$ cat src/rtl/strobe_sequencer_pkg.sv
// Shared encodings for the strobe sequencer: FSM states, device codes, decoder block indices.
// Latency: n/a (types and constants only).
// Backpressure: n/a.
package strobe_sequencer_pkg;

    typedef enum logic [1:0] {
        IDLE   = 2'd0,
        SETUP  = 2'd1,
        STROBE = 2'd2,
        HOLD   = 2'd3
    } state_t;

    localparam logic [1:0] DEV0 = 2'd0;
    localparam logic [1:0] DEV1 = 2'd1;
    localparam logic [1:0] DEV2 = 2'd2;
    localparam logic [1:0] DEV3 = 2'd3;

    // Decoder block 0 produces read strobes, block 1 produces write strobes
    localparam int RD_BLK = 0;
    localparam int WR_BLK = 1;

    // A programmed wait of zero still yields a one-cycle strobe
    function automatic int clamp_wait(input int w);
        return (w < 1) ? 1 : w;
    endfunction

endpackage

$ cat src/rtl/strobe_wait_counter.sv
// Loadable down-counter that times the strobe phase; flags terminal count of 1.
// Latency: load/decrement take effect on the next rising edge; tc is a decode of the register.
// Backpressure: none; the owning FSM decides when to load and decrement.
module strobe_wait_counter #(
    parameter int WAIT_WIDTH = 3
) (
    input  logic                  Clk,
    input  logic                  Clear_bar,
    input  logic                  i_load,
    input  logic [WAIT_WIDTH-1:0] i_load_val,
    input  logic                  i_dec,
    output logic                  o_tc
);

    logic [WAIT_WIDTH-1:0] r_cnt;

    // Load has priority over decrement; never wrap below zero
    always_ff @(posedge Clk or negedge Clear_bar) begin
        if (!Clear_bar) begin
            r_cnt <= '0;
        end else if (i_load) begin
            r_cnt <= i_load_val;
        end else if (i_dec && (r_cnt != '0)) begin
            r_cnt <= r_cnt - 1'b1;
        end
    end

    assign o_tc = (r_cnt == WAIT_WIDTH'(1));

endmodule

$ cat src/rtl/strobe_sequencer.sv
// Sequences one decoder access: select setup, programmable-length active-low strobe, hold.
// Latency: Done rises N+1 cycles after the accepting edge (N = per-device wait, min 1).
// Backpressure: Busy=1 in SETUP/STROBE; Req is ignored then and must be held until Busy=0.
module strobe_sequencer
    import strobe_sequencer_pkg::*;
#(
    parameter int WAIT_WIDTH = 3,
    parameter int WAIT0      = 1,
    parameter int WAIT1      = 1,
    parameter int WAIT2      = 2,
    parameter int WAIT3      = 3
) (
    input  logic       Clk,
    input  logic       Clear_bar,
    input  logic       Req,
    input  logic [1:0] Dev,
    input  logic       Write,
    output logic       Busy,
    output logic       Done,
    output logic [1:0] Enable_bar,
    output logic [3:0] A_2D
);

    localparam logic [WAIT_WIDTH-1:0] LW0 = WAIT_WIDTH'(clamp_wait(WAIT0));
    localparam logic [WAIT_WIDTH-1:0] LW1 = WAIT_WIDTH'(clamp_wait(WAIT1));
    localparam logic [WAIT_WIDTH-1:0] LW2 = WAIT_WIDTH'(clamp_wait(WAIT2));
    localparam logic [WAIT_WIDTH-1:0] LW3 = WAIT_WIDTH'(clamp_wait(WAIT3));

    state_t                r_state;
    state_t                w_next_state;
    logic [1:0]            r_dev;
    logic                  r_write;
    logic                  w_accept;
    logic                  w_tc;
    logic [WAIT_WIDTH-1:0] w_wait_val;
    logic [1:0]            w_dev_nxt;
    logic                  w_write_nxt;
    logic [3:0]            w_a2d_nxt;
    logic [1:0]            w_en_nxt;
    logic                  w_busy_nxt;
    logic                  w_done_nxt;

    // A request is only looked at when Busy is low (IDLE or HOLD)
    assign w_accept = ((r_state == IDLE) || (r_state == HOLD)) && Req;

    // Wait count for the latched device
    always_comb begin
        w_wait_val = LW0;
        case (r_dev)
            DEV0:    w_wait_val = LW0;
            DEV1:    w_wait_val = LW1;
            DEV2:    w_wait_val = LW2;
            DEV3:    w_wait_val = LW3;
            default: w_wait_val = LW0;
        endcase
    end

    strobe_wait_counter #(
        .WAIT_WIDTH (WAIT_WIDTH)
    ) u_wait_cnt (
        .Clk        (Clk),
        .Clear_bar  (Clear_bar),
        .i_load     (r_state == SETUP),
        .i_load_val (w_wait_val),
        .i_dec      (r_state == STROBE),
        .o_tc       (w_tc)
    );

    // State register
    always_ff @(posedge Clk or negedge Clear_bar) begin
        if (!Clear_bar) begin
            r_state <= IDLE;
        end else begin
            r_state <= w_next_state;
        end
    end

    // Next-state logic
    always_comb begin
        w_next_state = r_state;
        case (r_state)
            IDLE:    w_next_state = w_accept ? SETUP : IDLE;
            SETUP:   w_next_state = STROBE;
            STROBE:  w_next_state = w_tc ? HOLD : STROBE;
            HOLD:    w_next_state = w_accept ? SETUP : IDLE;
            default: w_next_state = IDLE;
        endcase
    end

    // Next output values, derived from the state being entered so outputs can be registered
    always_comb begin
        w_dev_nxt   = w_accept ? Dev   : r_dev;
        w_write_nxt = w_accept ? Write : r_write;
        w_a2d_nxt   = (w_next_state == SETUP) ? {w_dev_nxt, w_dev_nxt} : A_2D;
        w_en_nxt    = 2'b11;
        if (w_next_state == STROBE) begin
            w_en_nxt = r_write ? 2'b01 : 2'b10;
        end
        w_busy_nxt  = (w_next_state == SETUP) || (w_next_state == STROBE);
        w_done_nxt  = (w_next_state == HOLD);
    end

    // Request latch and output registers
    always_ff @(posedge Clk or negedge Clear_bar) begin
        if (!Clear_bar) begin
            r_dev      <= 2'b00;
            r_write    <= 1'b0;
            A_2D       <= 4'b0000;
            Enable_bar <= 2'b11;
            Busy       <= 1'b0;
            Done       <= 1'b0;
        end else begin
            r_dev      <= w_dev_nxt;
            r_write    <= w_write_nxt;
            A_2D       <= w_a2d_nxt;
            Enable_bar <= w_en_nxt;
            Busy       <= w_busy_nxt;
            Done       <= w_done_nxt;
        end
    end

endmodule
$ cat config.mk
export PLATFORM = asap7
export DESIGN_NAME = strobe_sequencer
export DESIGN_NICKNAME = d
export VERILOG_FILES = /design/src/rtl/strobe_sequencer_pkg.sv /design/src/rtl/strobe_wait_counter.sv /design/src/rtl/strobe_sequencer.sv
export SDC_FILE = /design/constraint.sdc
export NUM_CORES = 1
export LEC_CHECK = 0
export BUFFER_PORTS_ARGS = -buffer_cell BUFx2_ASAP7_75t_R
export CAP_MARGIN = 20
export CORE_MARGIN = 1.5
export CORE_UTILIZATION = 57
export CORNER = TC
export CTS_CLUSTER_DIAMETER = 50
export DETAILED_ROUTE_END_ITERATION = 12
export PLACE_DENSITY = 0.8
export SYNTH_ARGS = -nofsm -noshare
export SYNTH_HDL_FRONTEND = slang
export SYNTH_SLANG_ARGS = --single-unit
$ cat constraint.sdc
# times in ps, capacitances in fF
create_clock -name Clk -period 330 [get_ports Clk]
set_input_delay 66 -clock Clk [delete_from_list [all_inputs] [get_ports Clk]]
set_output_delay 66 -clock Clk [all_outputs]
set_load 10 [all_outputs]
==> flow_summary.ini, run 1 <==
[run_status]
status = complete, no violations

[clocking]
cts_resized = 0
cts_tree = done
clock_latency_ps = 40
htreeDepth = 1
cts_buffer_depth = 2
cts.sinks = 14
root_buffer = BUFx2
cts.clk_slew.worst_paths_ps = 23
postCtsSetupBuffers = 0
cts-hold-fix-buffers = 0
numCtsBuffers = 3

[routing]
dr.pass1.iters = 3
wl_m3_um = 77
drtIter0Drc = 26
drc = 0
wirelength_um = 146
drtAntennaViolNets = 0
m2_length_um = 49
routedWlPerCell_um = 1.24
wl_m4_um = 15
viasPerCell = 5.03
vias = 593

[synthesis]
synth_most_common_cell = DFFASRHQNx1
synthTopCellsByArea = DFFASRHQNx1 (55%), AOI21x1 (7.2%), INVx1 (5.4%)
synth_area_um2 = 9.71
synthCells = 64
synth_top_area_share = 0.547
yosysWarnings = 1
postSynth.asyncResetShare = 1.00
ys_seq_elements = 14
seq_area_frac_synth = 0.547
avgSynthCellArea_um2 = 0.152
synth_common_cells = DFFASRHQNx1 (14), INVx1 (12), AOI21x1 (6), NAND2x1 (6)
synth_ff_type = DFFASRHQNx1
synth_cell_type_count = 19
yosysTopAreaCell = DFFASRHQNx1

[place]
place_area_um2 = 11.8
portBuffers = 13
dp_hpwl_um = 126
gp_congestion = 0.507

[timing]
maxSlewViolCount = 0
timing.final.crit_period_ps = 233
fin_crit_sh = 0.706
max_freq_mhz = 4290
maxSlewHeadroom = 0.772
tightest_slew_ps = 73.1
rsz0062_at_grt = false
hold_violations = 0
hold_ws_ps = 24.9
tns_ps = 0
setup_viol = 0
fin_skew_ps = 2.74

[power]
p_total_mw = 0.292
power_frac_comb = 0.559
power.static_leakage_nw = 6.97
internal-power_mw = 0.148
switching_share = 0.494
ir_drop_mv = 7.33
p_clk_frac = 0.081
seqPwrFrac = 0.360
p_sw_mw = 0.144
pwr_density_cell_nw_per_um2 = 24300

[critical_path]
cp.required_ps = 264
criticalPathCategory = flop to output port
critPathCaptureType = output port
crit_arrival_ps = 167
start_kind = flop
crit_fanout = 2

[floorplanning]
rows = 14
die_y_um = 7.13
ios = 14
coreArea_um2 = 15.5
chipWidth_um = 7.13
initial_core_util = 0.626
die_area_um2 = 50.8

[layout]
nets = 98
fill_cells = 90
finish.utilization = 0.775
final_area_um2 = 12.0
layout-drive-gt1-share = 0.300
layout-area-overhead-vs-synth_pct = 23.9
diodes = 0

[grt]
grt_util_all_layers = 0.0381
grt_pass1_vias = 535
grt_max_degree = 15
grt-ovfl-total = 0
grt_pass1_wl_um = 242

[flow_run]
max_cap_viol_count = 0

[hold_path]
hold_class = input port to async pin
-- critical path: stages (launching register included) --
cell,delay (ps)
DFFASRHQNx1,68
INVx1,17
BUFx2,39
-- layout make-up --
| class | count | area, um^2 | share of cell area |
|---|---|---|---|
| Tie cell | 14 | 0.612 | 0.0509 |
| Tap cell | 28 | 0.816 | 0.0679 |
| Clock buffer | 3 | 0.219 | 0.0182 |
| Sequential cell | 14 | 5.31 | 0.441 |
| Multi-Input combinational cell | 33 | 3.51 | 0.292 |
| Inverter | 12 | 0.525 | 0.0436 |
| Timing Repair Buffer | 14 | 1.04 | 0.0861 |
-- sequential cells by signal, summed over array words and instances, names as in the netlist --
name	flops
Busy	1
Enable_bar	2
r_dev	2
r_state	2
A_2D	2
u_wait_cnt.r_cnt	3
r_write	1
Done	1
-- through the flow --
step	worst slack, ps	cells
after global routing	88.9	118
after floorplan	95.9	77
after global placement	114	115
after CTS	94.9	118
after detailed placement	109	115
final	97.1	118
-- final timing paths --
| path | from | to | slack, ps | depth (start not counted) |
|---|---|---|---|---|
| setup / recovery | A_2D[2]$_DFFE_PN0P_ | A_2D[0] | 97 | 2 |
| setup reg to reg | r_state[1]$_DFF_PN0_ | A_2D[2]$_DFFE_PN0P_ | 112 | 4 |
| hold reg to reg | A_2D[1]$_DFFE_PN0P_ | A_2D[1]$_DFFE_PN0P_ | 57 | 1 |
| hold / removal | Clear_bar | u_wait_cnt.r_cnt[1]$_DFFE_PN0P_ | 25 | 1 |
| max in group asynchronous | Clear_bar | Enable_bar[1]$_DFF_PN1_ | 266 | 1 |
| min in group Clk | Dev[0] | r_dev[0]$_DFF_PN0_ | 45 | 3 |
-- power groups by stage --
stage | logic (mW) | clock network (mW) | registers, mW
after detailed placement | 0.164 | 0 | 0.107
after global placement | 0.162 | 0 | 0.106
final | 0.163 | 0.0236 | 0.105
after global routing | 0.169 | 0.0262 | 0.107
after CTS | 0.164 | 0.0244 | 0.105
after floorplan | 0.148 | 0 | 0.100
-- placed cells by master, fill, tap and decap left out, drive strengths merged --
cell type / synthesis / final
XNOR2: 1 / 1
AND4: 1 / 1
NOR2: 3 / 3
AOI21: 6 / 6
NAND2: 7 / 7
TIEHI: 1 / 14
DFFASRHQN: 14 / 14
OA21: 3 / 3
BUF: 4 / 17
OA211: 2 / 2
OR3: 1 / 1
INV: 12 / 12
AND3: 3 / 3
OR2: 2 / 2
AO21: 3 / 3
NAND3: 1 / 1
-- kinds of logic (layout without fill, tap and decap cells) --
logic type,count (synthesis),in the layout,share of synthesized area
buffers and inverters,16,29,0.0871
AND/OR/NAND/NOR,18,18,0.189
XOR/XNOR,1,1,0.0180
other,1,14,0.00450
flip-flops,14,14,0.547
AO/OA/AOI/OAI,14,14,0.155
-- metal layers --
layer	part of all wire	vias up	global-route usage
M5	0.027	0	0.0110
M4	0.10	8	0.0192
M6	0	0	0
M2	0.34	320	0.0756
M7	0	-	0
M1	-	234	-
M3	0.53	31	0.0788
Power figures use the tool's default switching activity.
==> run 2, diff against run 1 <==
--- a/config.mk
+++ b/config.mk
@@ -8,11 +8,11 @@
 export BUFFER_PORTS_ARGS = -buffer_cell BUFx2_ASAP7_75t_R
 export CAP_MARGIN = 20
 export CORE_MARGIN = 1.5
-export CORE_UTILIZATION = 57
+export CORE_UTILIZATION = 48
 export CORNER = TC
 export CTS_CLUSTER_DIAMETER = 50
 export DETAILED_ROUTE_END_ITERATION = 12
-export PLACE_DENSITY = 0.8
+export PLACE_DENSITY = 0.72
 export SYNTH_ARGS = -nofsm -noshare
 export SYNTH_HDL_FRONTEND = slang
 export SYNTH_SLANG_ARGS = --single-unit
==> constraint.sdc (replaced) <==
# times in ps, capacitances in fF
create_clock -name Clk -period 210 [get_ports Clk]
set_input_delay 42 -clock Clk [delete_from_list [all_inputs] [get_ports Clk]]
set_output_delay 42 -clock Clk [all_outputs]
set_load 10 [all_outputs]
==> run 2 against run 1 <==
Against the previous run:
- via count rose by 4.6%
- sequential share of layout area fell by 2.3 points
- first-iteration DRC count is 77% lower
- sequential power increased by 53%
- routed wire length is 3.4% higher
- clock skew grew 0.26 ps
- count of clock-buffer cells in the layout unchanged
- worst setup slack got worse by 94 ps
- power is 64% higher
- largest power group unchanged
==> flow_summary.ini, run 2 (synthesis gave the netlist of run 1 again) <==
[timing]
maxSlewHeadroom = 0.773
fin_skew_ps = 3.00
tightest_slew_ps = 72.7
fin_crit_sh = 0.984
max_freq_mhz = 4840
hold_violations = 0
rsz0062_at_grt = true
setup_viol = 0
tns_ps = 0
finalWorstSetupSlack_ps = 3.31
maxSlewViolCount = 0
timing.final.crit_period_ps = 207

[hold_path]
hold_class = input port to async pin

[grt]
m2_usage = 0.0650
grt_util_all_layers = 0.0355
gr-usage-m3 = 0.0717
busiest_layer = M3
use_m4 = 0.0174
grt-ovfl-total = 0
grt_pass1_wl_um = 258
grt_max_degree = 15
grt_pass1_vias = 620

[place]
place_area_um2 = 12.3
gp_congestion = 0.499
portBuffers = 13
place_inst = 123
dpl_worst_slack_ps = 8.95
dp_hpwl_um = 124

[power]
switching_share = 0.480
power.static_leakage_nw = 7.67
ir_drop_mv = 12.8
seqPwrFrac = 0.335
internal-power_mw = 0.249
pwr_density_cell_nw_per_um2 = 37800
power_frac_comb = 0.586
p_clk_frac = 0.079
p_sw_mw = 0.231
p_total_mw = 0.480

[routing]
vias = 620
wirelength_um = 151
drtAntennaViolNets = 0
viasPerCell = 4.84
drc = 0
routedWlPerCell_um = 1.18
drtIter0Drc = 6
dr.pass1.iters = 2

[critical_path]
critPathCaptureType = output port
crit_slowest_cell = DFFASRHQNx1
cp.required_ps = 168
start_kind = flop
r2r-end = Busy$_DFF_PN0_
criticalPathCategory = flop to output port
crit_cells = 2
crit_buf_inv = 2
cpPeakStageDelay_ps = 71
r2r_cells = 4
r2r_start = r_state[1]$_DFF_PN0_
crit_family = flip-flops
crit_chain = INVx2 > BUFx2
cp-endpoint = A_2D[1]
crit_fanout = 2
crit_start = A_2D[1]$_DFFE_PN0P_
crit_arrival_ps = 165
ff2ff_setup_slack_ps = 9

[clocking]
root_buffer = BUFx2
clock_latency_ps = 41
cts.clk_slew.worst_paths_ps = 24
cts.sinks = 14
htreeDepth = 1
cts_tree = done
cts_buffer_depth = 2
numCtsBuffers = 3

[layout]
largest_reg_flops = 3
layout-drive-gt1-share = 0.365
layout-area-overhead-vs-synth_pct = 30.6
final_area_um2 = 12.7
final_cell_mix = BUFx2 (17), DFFASRHQNx1 (14), TIEHIx1 (14)
fin_cells = 128
diodes = 0
regMostFlops = u_wait_cnt.r_cnt
mostFrequentLayoutCell = BUFx2
nets = 104

[floorplanning]
initial_core_util = 0.501
coreArea_um2 = 19.4
die_area_um2 = 56.2
die_y_um = 7.50
ios = 14
rows = 16
chipWidth_um = 7.50

[run_status]
status = complete, no violations

[flow_run]
max_cap_viol_count = 0
-- run 2: changes by cell type in the layout (fill, tap and decap cells not counted), sizes merged --
cell	change
BUF	+6
-- run 2: what timing repair did --
| item | 4_1_cts | 5_1_grt |
|---|---|---|
| setup endpoints to repair | 0 | 4 |
| gates resized for setup | 0 | 0 |
| setup buffers | 0 | 1 |
| endpoints found under the hold margin | 0 | 5 |
| hold buffers | 0 | 1 |
-- run 2: worst min path at each step --
stage | start | depth (start not counted) | slack [ps] | end
floorplan | Clear_bar | 0 | 15 | Enable_bar[0]$_DFF_PN1_
global placement | Clear_bar | 1 | 50 | Busy$_DFF_PN0_
detailed placement | Clear_bar | 1 | 51 | r_dev[0]$_DFF_PN0_
CTS | Clear_bar | 1 | 0.6 | r_dev[0]$_DFF_PN0_
global route | Clear_bar | 2 | 15 | r_dev[0]$_DFF_PN0_
finish | Clear_bar | 2 | 16 | A_2D[1]$_DFFE_PN0P_
-- run 2: through the flow --
step	util	hold WS, ps
after floorplan	-	15.3
after global placement	0.636	50.0
after detailed placement	0.636	50.6
after CTS	0.647	0.606
after global routing	0.655	15.0
final	0.655	15.7
-- run 2: layer usage --
metal	routed length, um	vias to the layer above
M7	0	-
M6	0	0
M5	8	0
M4	15	11
M3	73	33
M2	52	330
M1	-	246
-- run 2: area by class of cell --
| cell class | count | area, um^2 |
|---|---|---|
| fill | 114 | 6.68 |
| tap | 32 | 0.933 |
| inverter | 12 | 0.554 |
| timing repair buffer | 20 | 1.55 |
| tie | 14 | 0.612 |
| multi-input combinational | 33 | 3.51 |
| sequential | 14 | 5.31 |
| clock buffer | 3 | 0.219 |
-- run 2: power groups by stage --
stage               Combinational [mW]  Sequential, mW  Clock [mW]
floorplan                        0.233           0.159           0
global placement                 0.276           0.163           0
detailed placement               0.278           0.164           0
CTS                              0.278           0.162      0.0385
global route                     0.292           0.164      0.0420
finish                           0.282           0.161      0.0378
-- run 2: worst register-to-register path, delay by kind of cell (launching register included) --
| family | cells | stage delay, ps |
|---|---|---|
| buffers and inverters | 1 | 29 |
| DFF | 1 | 78 |
| xor gates and xnor gates | 1 | 37 |
| and+or+nand+nor | 2 | 39 |
==> run 3, diff against run 2 <==
--- a/config.mk
+++ b/config.mk
@@ -5,14 +5,15 @@
 export SDC_FILE = /design/constraint.sdc
 export NUM_CORES = 1
 export LEC_CHECK = 0
+export ABC_AREA = 1
 export BUFFER_PORTS_ARGS = -buffer_cell BUFx2_ASAP7_75t_R
 export CAP_MARGIN = 20
 export CORE_MARGIN = 1.5
-export CORE_UTILIZATION = 48
+export CORE_UTILIZATION = 49
 export CORNER = TC
 export CTS_CLUSTER_DIAMETER = 50
 export DETAILED_ROUTE_END_ITERATION = 12
-export PLACE_DENSITY = 0.72
+export PLACE_DENSITY = 0.73
 export SYNTH_ARGS = -nofsm -noshare
 export SYNTH_HDL_FRONTEND = slang
 export SYNTH_SLANG_ARGS = --single-unit
==> run 3 against run 2 <==
Against the previous run:
- worst setup slack got worse by 0.51 ps
- count of clock-buffer cells in the layout increased by 1
- sequential power shrank 7%
- via count rose by 4.2%
- global-route usage grew 0.28 points
- die area grew 3.9%
- synthesized cell count up 17%
- routed wire length grew 6.6%
- worst hold slack got worse by 1.2 ps
- power grew 13%
- utilization rose by 4.2 points
- largest power group unchanged
- largest cell class unchanged
==> flow_summary.ini, run 3 <==
[layout]
nets = 116
diodes = 0
fill_cells = 114
fin_cells = 141
final_cell_mix = NAND2x1 (23), BUFx2 (17), INVx1 (16)
layout-area-overhead-vs-synth_pct = 30.9
regMostFlops = u_wait_cnt.r_cnt
mostFrequentLayoutCell = NAND2x1
layout-drive-gt1-share = 0.284
largest_reg_flops = 3

[timing]
fin_crit_sh = 0.987
timing.final.crit_period_ps = 207
rsz0062_at_grt = true
maxSlewViolCount = 0
setup_viol = 0
max_freq_mhz = 4830
finalWorstSetupSlack_ps = 2.80
hold_violations = 0
tightest_slew_ps = 64.2
fin_skew_ps = 3.46
maxSlewHeadroom = 0.799
hold_ws_ps = 14.5
tns_ps = 0

[synthesis]
avgSynthCellArea_um2 = 0.141
ys_seq_elements = 14
synth_common_cells = NAND2x1 (24), INVx1 (16), DFFASRHQNx1 (14)
synthXorXnorAreaFrac = 0.0456
synth_area_um2 = 10.6
synth_comb_area_leader = simple AND/OR/NAND/NOR gates
yosysTopAreaCell = DFFASRHQNx1
yosys.area_share.simple = 0.271
synth_top_area_share = 0.503
synth_ff_type = DFFASRHQNx1
synthAdderAreaFrac = 0
yosysWarnings = 1
synthTopCellsByArea = DFFASRHQNx1 (50%), NAND2x1 (20%), INVx1 (6.6%)
synth_most_common_cell = NAND2x1
synth_cell_type_count = 17
seq_area_frac_synth = 0.503
synthCells = 75
postSynth.asyncResetShare = 1.00
synth_compound_area_frac = 0.0967

[routing]
drc = 0
wirelength_um = 161
drtAntennaViolNets = 0
viasPerCell = 4.58
vias = 646
wl_m3_um = 78
drtIter0Drc = 28
dr.pass1.iters = 2
routedWlPerCell_um = 1.14
m2_length_um = 61
wl_m4_um = 17

[clocking]
cts.sinks = 14
cts_tree = done
clock_latency_ps = 43
cts_buffer_depth = 2
cts.clk_slew.worst_paths_ps = 27
numCtsBuffers = 3
root_buffer = BUFx2
htreeDepth = 1

[floorplanning]
die_y_um = 7.64
initial_core_util = 0.532
die_area_um2 = 58.4
rows = 16
chipWidth_um = 7.64
coreArea_um2 = 19.8
ios = 14

[power]
power_frac_comb = 0.618
power.static_leakage_nw = 8.10
p_clk_frac = 0.104
p_sw_mw = 0.270
switching_share = 0.498
ir_drop_mv = 9.75
internal-power_mw = 0.272
seqPwrFrac = 0.278
pwr_density_cell_nw_per_um2 = 39200

[critical_path]
crit_start = A_2D[1]$_DFFE_PN0P_
criticalPathCategory = flop to output port
start_kind = flop
crit_slowest_cell = DFFASRHQNx1
r2r_start = r_state[1]$_DFF_PN0_
r2r-end = A_2D[2]$_DFFE_PN0P_
ff2ff_setup_slack_ps = 14
critPathCaptureType = output port
crit_fanout = 3
crit_chain = INVx1 > BUFx2
r2r_cells = 4
crit_arrival_ps = 165
cpPeakStageDelay_ps = 60
cp.required_ps = 168

[place]
portBuffers = 13
gp_congestion = 0.503
place_inst = 135
dp_hpwl_um = 132
dpl_worst_slack_ps = -2.15

[grt]
grt_pass1_vias = 667
grt_max_degree = 15
grt_util_all_layers = 0.0384
grt-ovfl-total = 0
grt_pass1_wl_um = 285

[hold_path]
hold_class = input port to async pin

[flow_run]
max_cap_viol_count = 0

[run_status]
status = complete, no violations
-- run 3: cells by family (layout without fill, tap and decap cells) --
family | after synthesis | after routing
buffers and inverters | 18 | 39
and+or+nand+nor | 30 | 30
xor gates and xnor gates | 3 | 3
other | 1 | 14
AOI/OAI and AO/OA | 9 | 9
DFF | 14 | 14
-- run 3: what timing repair did --
item                       4_1_cts  5_1_grt
hold buffers                     1        0
resized for setup                0        1
setup buffers                    1        0
setup endpoints to repair        3        8
hold endpoints to repair         3        0
-- run 3: worst max path at each step --
stage                                endpoint  cells after the start
after floorplan           A_2D[1]$_DFFE_PN0P_                      4
after global placement    A_2D[1]$_DFFE_PN0P_                      4
after detailed placement  A_2D[1]$_DFFE_PN0P_                      4
after CTS                             A_2D[3]                      2
after global routing                  A_2D[2]                      2
final                                 A_2D[1]                      2
-- run 3: through the flow --
| step | power [mW] | util | instance area, um^2 |
|---|---|---|---|
| 3_5_place_dp | 0.482 | 0.666 | 13.2 |
| 4_1_cts | 0.541 | 0.694 | 13.8 |
| 6_report | 0.542 | 0.697 | 13.8 |
| 5_1_grt | 0.563 | 0.697 | 13.8 |
| 2_1_floorplan | 0.422 | - | 11.1 |
| 3_3_place_gp | 0.478 | 0.666 | 13.2 |
-- run 3: power groups by stage --
stage / sequential, mW / clock (mW) / combinational (mW)
2_1_floorplan: 0.156 / 0 / 0.266
3_3_place_gp: 0.154 / 0 / 0.323
3_5_place_dp: 0.155 / 0 / 0.327
4_1_cts: 0.151 / 0.0569 / 0.334
5_1_grt: 0.153 / 0.0606 / 0.349
6_report: 0.150 / 0.0566 / 0.335
-- run 3: layer usage --
| metal | track usage | part of all wire | vias to the layer above |
|---|---|---|---|
| M1 | - | - | 271 |
| M2 | 0.0762 | 0.38 | 342 |
| M3 | 0.0763 | 0.48 | 26 |
| M4 | 0.0226 | 0.11 | 7 |
| M5 | 0.0129 | 0.012 | 0 |
| M6 | 0 | 0 | 0 |
| M7 | 0 | 0 | - |
-- run 3: final cells by class --
class / instances / area, um^2 / share of cell area
Clock buffer: 4 / 0.394 / 0.0285
Timing Repair Buffer: 19 / 1.46 / 0.105
Tap cell: 32 / 0.933 / 0.0675
Sequential cell: 14 / 5.31 / 0.384
Tie cell: 14 / 0.612 / 0.0443
Multi-Input combinational cell: 42 / 4.42 / 0.320
Inverter: 16 / 0.700 / 0.0506
-- run 3: critical path: cells and delay by family (launching register included) --
kind,cells,cell delay (ps)
buf+inv,2,61
flops,1,60
